File: src/rtl/seq_detect_param.sv
// seq_detect_param: serial pattern detector with a Mealy match flag and a saturating match counter.
// Revision 1.0 - initial release.
`default_nettype none

module seq_detect_param #(
  parameter int              PAT_W   = 3,
  parameter logic [PAT_W-1:0] PATTERN = 3'b101,
  parameter int              OVERLAP = 1,
  parameter int              CNT_W   = 8
) (
  input  logic             clk,
  input  logic             rst,
  input  logic             en,
  input  logic             clr,
  input  logic             x,
  output logic             y,
  output logic [CNT_W-1:0] match_cnt,
  output logic             cnt_sat
);

  // The fill counter only has to reach PAT_W-1, so it always fits in clog2(PAT_W) bits.
  localparam int               FW       = $clog2(PAT_W);
  localparam logic [FW-1:0]    FILL_MAX = FW'(PAT_W - 1);
  localparam logic [CNT_W-1:0] CNT_MAX  = '1;
  localparam bit               DISCARD  = (OVERLAP == 0);

  logic [PAT_W-2:0] hist;
  logic [FW-1:0]    fill;
  logic [PAT_W-1:0] window;

  assign window  = {hist, x};
  assign y       = en & ~clr & (fill == FILL_MAX) & (window == PATTERN);
  assign cnt_sat = (match_cnt == CNT_MAX);

  always_ff @(posedge clk or negedge rst) begin
    if (!rst) begin
      hist      <= '0;
      fill      <= '0;
      match_cnt <= '0;
    end else if (clr) begin
      hist      <= '0;
      fill      <= '0;
      match_cnt <= '0;
    end else if (en) begin
      hist <= window[PAT_W-2:0];
      // Non-overlapping mode forgets the history so the next match needs PAT_W fresh bits.
      if (y && DISCARD) begin
        fill <= '0;
      end else if (fill != FILL_MAX) begin
        fill <= fill + FW'(1);
      end
      if (y && !cnt_sat) begin
        match_cnt <= match_cnt + CNT_W'(1);
      end
    end
  end

endmodule

`default_nettype wire

File: config.mk
export PLATFORM = asap7
export DESIGN_NAME = seq_detect_param
export DESIGN_NICKNAME = d
export VERILOG_FILES = /design/src/rtl/seq_detect_param.sv
export SDC_FILE = /design/constraint.sdc
export NUM_CORES = 1
export LEC_CHECK = 0
export BUFFER_PORTS_ARGS = -buffer_cell BUFx2_ASAP7_75t_R
export CAP_MARGIN = 20
export CORE_ASPECT_RATIO = 1.25
export CORE_MARGIN = 1.2
export CORE_UTILIZATION = 49
export CORNER = BC
export CTS_CLUSTER_DIAMETER = 20
export CTS_CLUSTER_SIZE = 14
export DETAILED_ROUTE_END_ITERATION = 6
export PLACE_DENSITY = 0.76
export SYNTH_ARGS = -nofsm -noshare
export SYNTH_HDL_FRONTEND = slang
export SYNTH_SLANG_ARGS = --single-unit
File: constraint.sdc
# times in ps, capacitances in fF
create_clock -name clk -period 170 [get_ports clk]
set_input_delay 8.5 -clock clk [delete_from_list [all_inputs] [get_ports clk]]
set_output_delay 8.5 -clock clk [all_outputs]
set_load 3 [all_outputs]
==> results of run 1 <==
## state kept, by name (all words and copies together) (netlist names)
signal and count:
hist 2, match_cnt 8, fill 2
## repair_timing
item / 4_1_cts / 5_1_grt
setup buffers: 5 / 3
setup endpoints to repair: 2 / 7
hold buffers: 4 / 0
pin swaps: 3 / 12
gates resized for setup: 1 / 5
endpoints found under the hold margin: 13 / 0
## final timing paths
check,end,start,depth (start not counted)
max in group asynchronous,match_cnt[1],rst,3
worst max register to register,match_cnt[7],match_cnt[3],5
worst min register to register,match_cnt[7],match_cnt[7],2
worst min-delay path,match_cnt[6],rst,3
worst max-delay path,match_cnt[7],match_cnt[3],5
min in group clk,hist[0],en,3
## power groups by stage
stage	sequential (mW)	clock, mW	combinational [mW]
floorplan	0.0686	0	0.0131
global placement	0.0673	0	0.0220
detailed placement	0.0673	0	0.0220
CTS	0.0656	0.0878	0.0242
global route	0.0656	0.0909	0.0269
finish	0.0655	0.0877	0.0252
## cell families after synthesis
group | share of synthesized area
other | 0.00416
buffers and inverters | 0.104
AO/OA/AOI/OAI | 0.125
AND/OR/NAND/NOR | 0.334
flip-flops | 0.433
## cells in the mapped netlist
cell type and instances:
OR4x1 5, NAND2x1 3, AND3x2 1, OR5x1 1, DFFASRHQNx1 12, AND4x2 1, AND3x1 6, INVx5 1
AND5x1 2, BUFx6f 3, NOR2x1 5, INVx1 11, TIEHIx1 1, AND2x2 2, OA211x2 4, OR2x2 3
INVx3 1, OA21x2 2, OR3x2 1, NOR3x1 2, AO21x1 1, AO21x2 2, OR3x1 4, OAI21x1 3
## per-layer routing
metal  track usage  vias up  share of wire
M1               -      352              -
M2           0.123      465           0.37
M3           0.122       50           0.51
M4          0.0274       10          0.090
M5          0.0283        0          0.027
M6               0        0              0
M7               0        -              0
## final cells by class
cell class              instances  area [um^2]
fillers                       100         3.94
flip-flops and latches         12         4.55
repair buffers                 38         3.38
well taps                      36         1.05
inverters                      13        0.671
clock buffers                   4        0.394
tie cells                      12        0.525
multi-input cells              48         5.18
## metrics by stage
step / hold WS (ps) / std cells / cell area (um^2) / setup TNS, ps
after detailed placement: 13.2 / 147 / 14.1 / 0
after floorplan: -8.40 / 88 / 11.4 / -1.46
after global placement: 13.2 / 147 / 14.1 / 0
after CTS: 0.480 / 160 / 15.4 / 0
final: 0.260 / 163 / 15.7 / -1.44
after global routing: 1.36 / 163 / 15.7 / -22.3
## worst reg2reg max path: cells and delay by family, from the launching register on
family                 cells  stage delay (ps)
AND/OR/NAND/NOR            3               85
AO/OA/AOI/OAI              1                7
buffers and inverters      1               18
flip-flops                 1               48
==> flow_metrics.py, run 1 <==
metrics = {
    "pwr": {
        "ir_worst_vdd_mv": 4.35,
        "power_frac_comb": 0.141,
        "seq_power_share": 0.367,
        "power_uw": 178,
        "leakagePower_nw": 10.3,
        "power_density_nw_per_um2": 11300,
        "p_int_uw": 125,
        "clock_power_share": 0.491,
        "switching_share": 0.299,
        "power.switching_uw": 53.3,
    },
    "global_routing": {
        "grt_pass1_wl_um": 376,
        "track_usage": 0.0615,
        "grt_remaining_overflow": 0,
        "grt_max_degree": 13,
        "grt_pass1_vias": 883,
    },
    "timing": {
        "finalHoldViolCount": 0,
        "skew_ps": 1.73,
        "finalSetupViolCount": 1,
        "period_share": 1.01,
        "worst_slack_ps": -1.44,
        "max_freq_mhz": 5830,
        "maxSlewViolCount": 0,
        "relSlewSlack": 0.838,
        "worst_slew_pin_slew_ps": 51.8,
        "finalCriticalPeriod_ps": 171,
        "rsz0062_at_grt": "true",
    },
    "routing": {
        "drc_errors": 0,
        "wl_per_cell_um": 1.37,
        "vias": 877,
        "drtPass1Iterations": 2,
        "wl_m2_um": 82,
        "totalWireLength_um": 223,
        "m3_length_um": 113,
        "avgViaCountPerCell": 5.38,
        "wl_m4_um": 20,
        "ant_nets": 0,
        "drt_iter0_drc": 4,
    },
    "logic_synthesis": {
        "seq_area_frac_synth": 0.433,
        "synth_cell_types": 24,
        "ys_seq_elements": 12,
        "synth_area_leaders": "DFFASRHQNx1, AND3x1, OR4x1, INVx1, OA211x2",
        "yosysWarnings": 1,
        "syn-cell-area_um2": 10.5,
        "yosysTopAreaCell": "DFFASRHQNx1",
        "avgSynthCellArea_um2": 0.137,
        "synth_cells": 77,
        "synth.top_cell.area_share": 0.433,
    },
    "cells_and_area": {
        "nets": 133,
        "post-route-util": 0.800,
        "area_growth_pct": 49.8,
        "most-common-layout-cells": "BUFx2, BUFx3, DFFASRHQNx1, TIEHIx1, INVx1",
        "drive_gt1_frac": 0.488,
        "antenna_cells": 0,
        "final_common_cell": "BUFx2",
    },
    "floorplanning": {
        "initial_core_util": 0.534,
        "die_area_um2": 49.6,
        "die_h_um": 7.58,
        "rows": 18,
        "core_area_um2": 19.7,
        "io_pins": 15,
        "die_width_um": 6.54,
    },
    "worst_setup_path": {
        "max_stage_delay_ps": 48,
        "cp-start-kind": "register",
        "arrival_ps": 190,
        "critical_path_required_ps": 188,
        "cp-end-kind": "register",
        "critical-path-top-delay-family": "simple AND/OR/NAND/NOR gates",
        "worstPathCellList": "BUFx3 -> OR5x1 -> OR2x2 -> OR4x1 -> OAI21x1",
        "slowest_stage": "DFFASRHQNx1",
        "worst-path-max-fanout": 3,
        "crit_buf_inv": 1,
        "rrSetupSlack_ps": -1,
        "path_class": "register to register",
    },
    "clock_network": {
        "path_clk_slew_ps": 17,
        "clock_latency_ps": 31,
        "cts_tree": "built",
        "cts_root_buf": "BUFx2",
        "numCtsBuffers": 3,
        "htreeDepth": 1,
        "cts.sinks": 12,
        "clockBufferDepth": 2,
    },
    "status": {
        "violations": "negative setup slack",
        "status": "finished with violations",
    },
    "placed_design": {
        "dp_hpwl_um": 154,
        "numPortBuffers": 14,
        "place_congestion": 0.482,
        "dp_worst_setup_slack_ps": 6.34,
    },
    "run": {
        "maxCapViolations": 0,
    },
    "hold_path": {
        "hp-class": "primary input to async pin",
    },
}
(Power assumes the default switching activity.)
==> run 2: changes to the inputs <==
- ABC_AREA: not set -> 1
- CORE_UTILIZATION: 49 -> 50
==> flow_metrics.py, run 2 <==
metrics = {
    "status": {
        "status": "completed",
    },
    "logic_synthesis": {
        "seq_area_frac_synth": 0.364,
        "ys_async_sr_fraction": 1.00,
        "yosysTopAreaCell": "DFFASRHQNx1",
        "synthFlopType": "DFFASRHQNx1",
        "avgSynthCellArea_um2": 0.129,
        "synth.top_cell.area_share": 0.364,
        "syn-cell-area_um2": 12.5,
        "ys_seq_elements": 12,
        "synth_area_leaders": "DFFASRHQNx1, NAND2x1, NOR2x1, OAI21x1, INVx1",
        "synth.most_common_cell": "NAND2x1",
        "synthTopCellsByCount": "NAND2x1, INVx1, NOR2x1",
        "synth_cells": 97,
        "yosysWarnings": 1,
        "synth_cell_types": 22,
    },
    "clock_network": {
        "numCtsBuffers": 3,
        "htreeDepth": 1,
        "clockBufferDepth": 2,
        "clock_latency_ps": 30,
        "cts.sinks": 12,
        "cts_tree": "built",
        "postCtsSetupRepairBufs": 0,
        "cts_root_buf": "BUFx2",
        "path_clk_slew_ps": 17,
    },
    "timing": {
        "max_freq_mhz": 6210,
        "rsz0062_at_grt": "false",
        "worst_slew_pin_slew_ps": 40.7,
        "finalSetupViolCount": 0,
        "finalCriticalPeriod_ps": 161,
        "tns_ps": 0,
        "fin_hold_ws_ps": 1.32,
        "maxSlewViolCount": 0,
        "finalHoldViolCount": 0,
        "period_share": 0.947,
        "skew_ps": 1.87,
        "relSlewSlack": 0.873,
    },
    "routing": {
        "drt_iter0_drc": 25,
        "wl_m2_um": 77,
        "avgViaCountPerCell": 5.15,
        "wl_m4_um": 17,
        "m3_length_um": 116,
        "totalWireLength_um": 223,
        "wl_per_cell_um": 1.27,
        "drtPass1Iterations": 4,
        "drc_errors": 0,
        "ant_nets": 0,
        "vias": 901,
    },
    "worst_setup_path": {
        "worst-path-max-fanout": 4,
        "cp-start-kind": "register",
        "path_class": "register to register",
        "r2r_cells": 7,
        "slowest_stage": "DFFASRHQNx1",
        "arrival_ps": 178,
        "cp-end-kind": "register",
        "worstPathCellList": "INVx1 -> NAND2x1 -> NOR2x1 -> NAND2x1 -> OAI21x1 -> BUFx6f -> OAI21x1",
        "path_depth": 7,
        "crit_buf_inv": 2,
        "critical_path_required_ps": 187,
        "critical-path-top-delay-family": "flip-flops",
        "max_stage_delay_ps": 52,
    },
    "pwr": {
        "seq_power_share": 0.369,
        "power.switching_uw": 67.9,
        "power_density_nw_per_um2": 12600,
        "switching_share": 0.331,
        "clock_power_share": 0.420,
        "p_int_uw": 137,
        "power_frac_comb": 0.210,
        "ir_worst_vdd_mv": 4.48,
        "leakagePower_nw": 8.17,
    },
    "placed_design": {
        "numPortBuffers": 14,
        "place_congestion": 0.492,
        "dp_hpwl_um": 182,
    },
    "cells_and_area": {
        "top_regs": "match_cnt: 8 flops, fill: 2 flops, hist: 2 flops",
        "fill_cells": 150,
        "most-common-layout-cells": "NAND2x1, BUFx2, INVx1",
        "largest_register_ffs": 8,
        "area_growth_pct": 30.8,
        "antenna_cells": 0,
        "regMostFlops": "match_cnt",
        "drive_gt1_frac": 0.311,
        "nets": 141,
    },
    "global_routing": {
        "grt_remaining_overflow": 0,
        "grt_max_degree": 13,
        "grt_pass1_vias": 909,
        "track_usage": 0.0511,
        "grt_pass1_wl_um": 370,
    },
    "floorplanning": {
        "die_width_um": 6.87,
        "die_area_um2": 54.8,
        "rows": 20,
        "die_h_um": 7.99,
        "core_area_um2": 23.6,
        "io_pins": 15,
        "initial_core_util": 0.528,
    },
    "run": {
        "maxCapViolations": 0,
    },
    "hold_path": {
        "hp-class": "primary input to async pin",
    },
}
-- run 2: changes by cell type after synthesis, moves of 4 or more --
cell / previous run / this run
INVx1: 11 / 15
NOR2x1: 5 / 13
NAND2x1: 3 / 19
OR4x1: 5 / 0
OAI21x1: 3 / 8
-- run 2: tightest hold or removal path, delay by kind of cell --
family / cells / cell delay (ps)
buf+inv: 3 / 46
-- run 2: logic make-up (layout without fill, tap and decap cells) --
group	Yosys count	in the layout	share of synthesized area
simple gates	47	47	0.375
xor+xnor	3	3	0.0386
compound gates	16	16	0.139
flops	12	12	0.364
buf+inv	18	45	0.0794
other cells	1	12	0.00350
-- run 2: final timing paths --
path / start / to / slack (ps)
max reg2reg: fill[1] / match_cnt[2] / 9
max in group asynchronous: rst / fill[1] / 158
min in group clk: clr / match_cnt[3] / 2
max: fill[1] / match_cnt[2] / 9
min: rst / match_cnt[1] / 1
min reg2reg: match_cnt[2] / match_cnt[2] / 51
-- run 2: repair_timing --
item                                   CTS  global route
hold buffers                             2             0
endpoints found under the hold margin   12             0
resized for setup                        0             1
setup endpoints to repair                0             1
-- run 2: per-layer routing --
layer  GRT usage  share of wire  up-vias
M7             0              0        -
M6             0              0        0
M5        0.0231          0.049        0
M4        0.0170          0.076       12
M3         0.108           0.52       43
M2         0.100           0.35      483
M1             -              -      363
-- run 2: stage by stage --
stage / power, mW / instance area [um^2] / setup WS, ps / cells / util
floorplan: 0.107 / 13.0 / 0.569 / 108 / -
global placement: 0.118 / 15.7 / 12.5 / 169 / 0.666
detailed placement: 0.119 / 15.7 / 11.7 / 169 / 0.666
CTS: 0.207 / 16.3 / 3.34 / 175 / 0.689
global route: 0.212 / 16.3 / 3.18 / 175 / 0.691
finish: 0.205 / 16.3 / 8.94 / 175 / 0.691
-- run 2: power by group through the flow --
stage | registers, mW | clock network [mW] | logic [mW]
final | 0.0758 | 0.0862 | 0.0431
after global routing | 0.0760 | 0.0910 | 0.0453
after CTS | 0.0758 | 0.0884 | 0.0428
after detailed placement | 0.0777 | 0 | 0.0416
after global placement | 0.0775 | 0 | 0.0410
after floorplan | 0.0778 | 0 | 0.0292
-- run 2: area by class of cell --
class / instances / area [um^2] / area share
Tie cell: 12 / 0.525 / 0.0321
Sequential cell: 12 / 4.55 / 0.279
Timing Repair Buffer: 25 / 2.01 / 0.123
Inverter: 16 / 0.729 / 0.0446
Multi-Input combinational cell: 66 / 6.95 / 0.426
Clock buffer: 4 / 0.394 / 0.0241
Tap cell: 40 / 1.17 / 0.0714
==> run 3: changes to the inputs <==
- CELL_PAD_IN_SITES_DETAIL_PLACEMENT: not set -> 1
- CELL_PAD_IN_SITES_GLOBAL_PLACEMENT: not set -> 1
- CORE_UTILIZATION: 50 -> 39
- PLACE_DENSITY: 0.76 -> not set
- PLACE_DENSITY_LB_ADDON: not set -> 0.1
==> flow_metrics.py, run 3 (same netlist as run 2, synthesis figures left out) <==
metrics = {
    "status": {
        "status": "completed",
    },
    "floorplanning": {
        "core_area_um2": 29.5,
        "initial_core_util": 0.423,
        "die_area_um2": 65.1,
        "io_pins": 15,
        "die_h_um": 8.72,
        "rows": 22,
        "die_width_um": 7.46,
    },
    "cells_and_area": {
        "antenna_cells": 0,
        "stdcell_count": 180,
        "largest_register_ffs": 8,
        "final_cell_area_um2": 16.5,
        "most-common-layout-cells": "NAND2x1, BUFx2, INVx1",
        "regMostFlops": "match_cnt",
        "area_growth_pct": 32.5,
        "top_regs": "match_cnt: 8 flops, fill: 2 flops, hist: 2 flops",
        "nets": 142,
        "drive_gt1_frac": 0.316,
    },
    "worst_setup_path": {
        "max_stage_delay_ps": 49,
        "cp-start-kind": "register",
        "crit_buf_inv": 1,
        "arrival_ps": 154,
        "path_class": "register to output pin",
        "critical-path-top-delay-family": "simple AND/OR/NAND/NOR gates",
        "worstPathCellList": "NOR2x1 -> NAND2x1 -> NOR2x2 -> BUFx2",
        "slowest_stage": "DFFASRHQNx1",
        "worst-path-max-fanout": 3,
        "cp-end-kind": "output pin",
        "critical_path_required_ps": 162,
    },
    "timing": {
        "worst_slew_pin_slew_ps": 41.7,
        "relSlewSlack": 0.870,
        "max_freq_mhz": 6170,
        "rsz0062_at_grt": "true",
        "fin_hold_ws_ps": 0.979,
        "maxSlewViolCount": 0,
        "period_share": 0.954,
        "worst_slack_ps": 7.84,
        "finalSetupViolCount": 0,
        "finalCriticalPeriod_ps": 162,
        "skew_ps": 1.99,
        "finalHoldViolCount": 0,
    },
    "clock_network": {
        "htreeDepth": 1,
        "path_clk_slew_ps": 18,
        "clock_latency_ps": 31,
        "cts.sinks": 12,
        "clockBufferDepth": 2,
        "cts_tree": "built",
        "cts_root_buf": "BUFx2",
        "numCtsBuffers": 3,
    },
    "placed_design": {
        "dp_hpwl_um": 201,
        "numPortBuffers": 14,
        "placed_cells": 173,
        "post_dp_cell_area_um2": 15.8,
        "dp_worst_setup_slack_ps": 9.65,
        "place_congestion": 0.500,
    },
    "routing": {
        "m3_length_um": 125,
        "drc_errors": 0,
        "totalWireLength_um": 244,
        "wl_m2_um": 97,
        "drt_iter0_drc": 10,
        "drtPass1Iterations": 2,
        "vias": 884,
        "avgViaCountPerCell": 4.91,
        "ant_nets": 0,
        "wl_per_cell_um": 1.36,
        "wl_m4_um": 16,
    },
    "global_routing": {
        "grt_pass1_wl_um": 410,
        "track_usage": 0.0484,
        "grt_max_degree": 13,
        "grt_remaining_overflow": 0,
        "grt_pass1_vias": 906,
    },
    "pwr": {
        "power_uw": 207,
        "leakagePower_nw": 8.23,
        "ir_worst_vdd_mv": 4.59,
        "power_density_nw_per_um2": 12500,
    },
    "run": {
        "maxCapViolations": 0,
    },
    "hold_path": {
        "hp-class": "primary input to async pin",
    },
}
-- run 3: cell type report --
| class | count | area, um^2 |
|---|---|---|
| tie cells | 12 | 0.525 |
| inverters | 16 | 0.729 |
| well taps | 44 | 1.28 |
| clock buffers | 4 | 0.394 |
| multi-input cells | 66 | 6.95 |
| flip-flops and latches | 12 | 4.55 |
| repair buffers | 26 | 2.10 |
| fillers | 238 | 13.0 |
-- run 3: where the power goes --
group          total [mW]  switching [mW]  internal [mW]
Clock              0.0881          0.0380         0.0501
Combinational      0.0436          0.0261         0.0175
Sequential         0.0758         0.00557         0.0702
-- run 3: timing repair --
item / in CTS / in global routing
endpoints found under the setup margin: 0 / 2
endpoints found under the hold margin: 12 / 0
setup buffers: 0 / 1
resized for setup: 0 / 1
hold buffers: 2 / 0
-- run 3: path summary, 6_finish.rpt --
check	start	end	slack [ps]	cells past startpoint
setup reg to reg	match_cnt[5]	match_cnt[5]	8	6
setup / recovery	match_cnt[5]	cnt_sat	8	4
hold / removal	rst	match_cnt[6]	1	3
hold reg to reg	match_cnt[2]	match_cnt[2]	52	2
min in group clk	clr	match_cnt[3]	2	3
max in group asynchronous	rst	match_cnt[4]	158	3
-- run 3: layer usage --
metal  track usage  share of wire
M7               0              0
M6               0              0
M5          0.0153          0.016
M4          0.0185          0.066
M3          0.0990           0.51
M2           0.102           0.40
-- run 3: per-stage QoR --
stage / setup TNS, ps / util
detailed placement: 0 / 0.537
CTS: 0 / 0.555
global placement: 0 / 0.537
finish: 0 / 0.560
global route: -0.918 / 0.560
floorplan: 0 / -
-- run 3: worst register-to-register path: stages (launching register included) --
cell and delay (ps):
DFFASRHQNx1 49, NOR2x1 19, NAND2x1 20, NOR2x2 15
NOR2x1 21, OAI21x1 14, NAND2x1 12
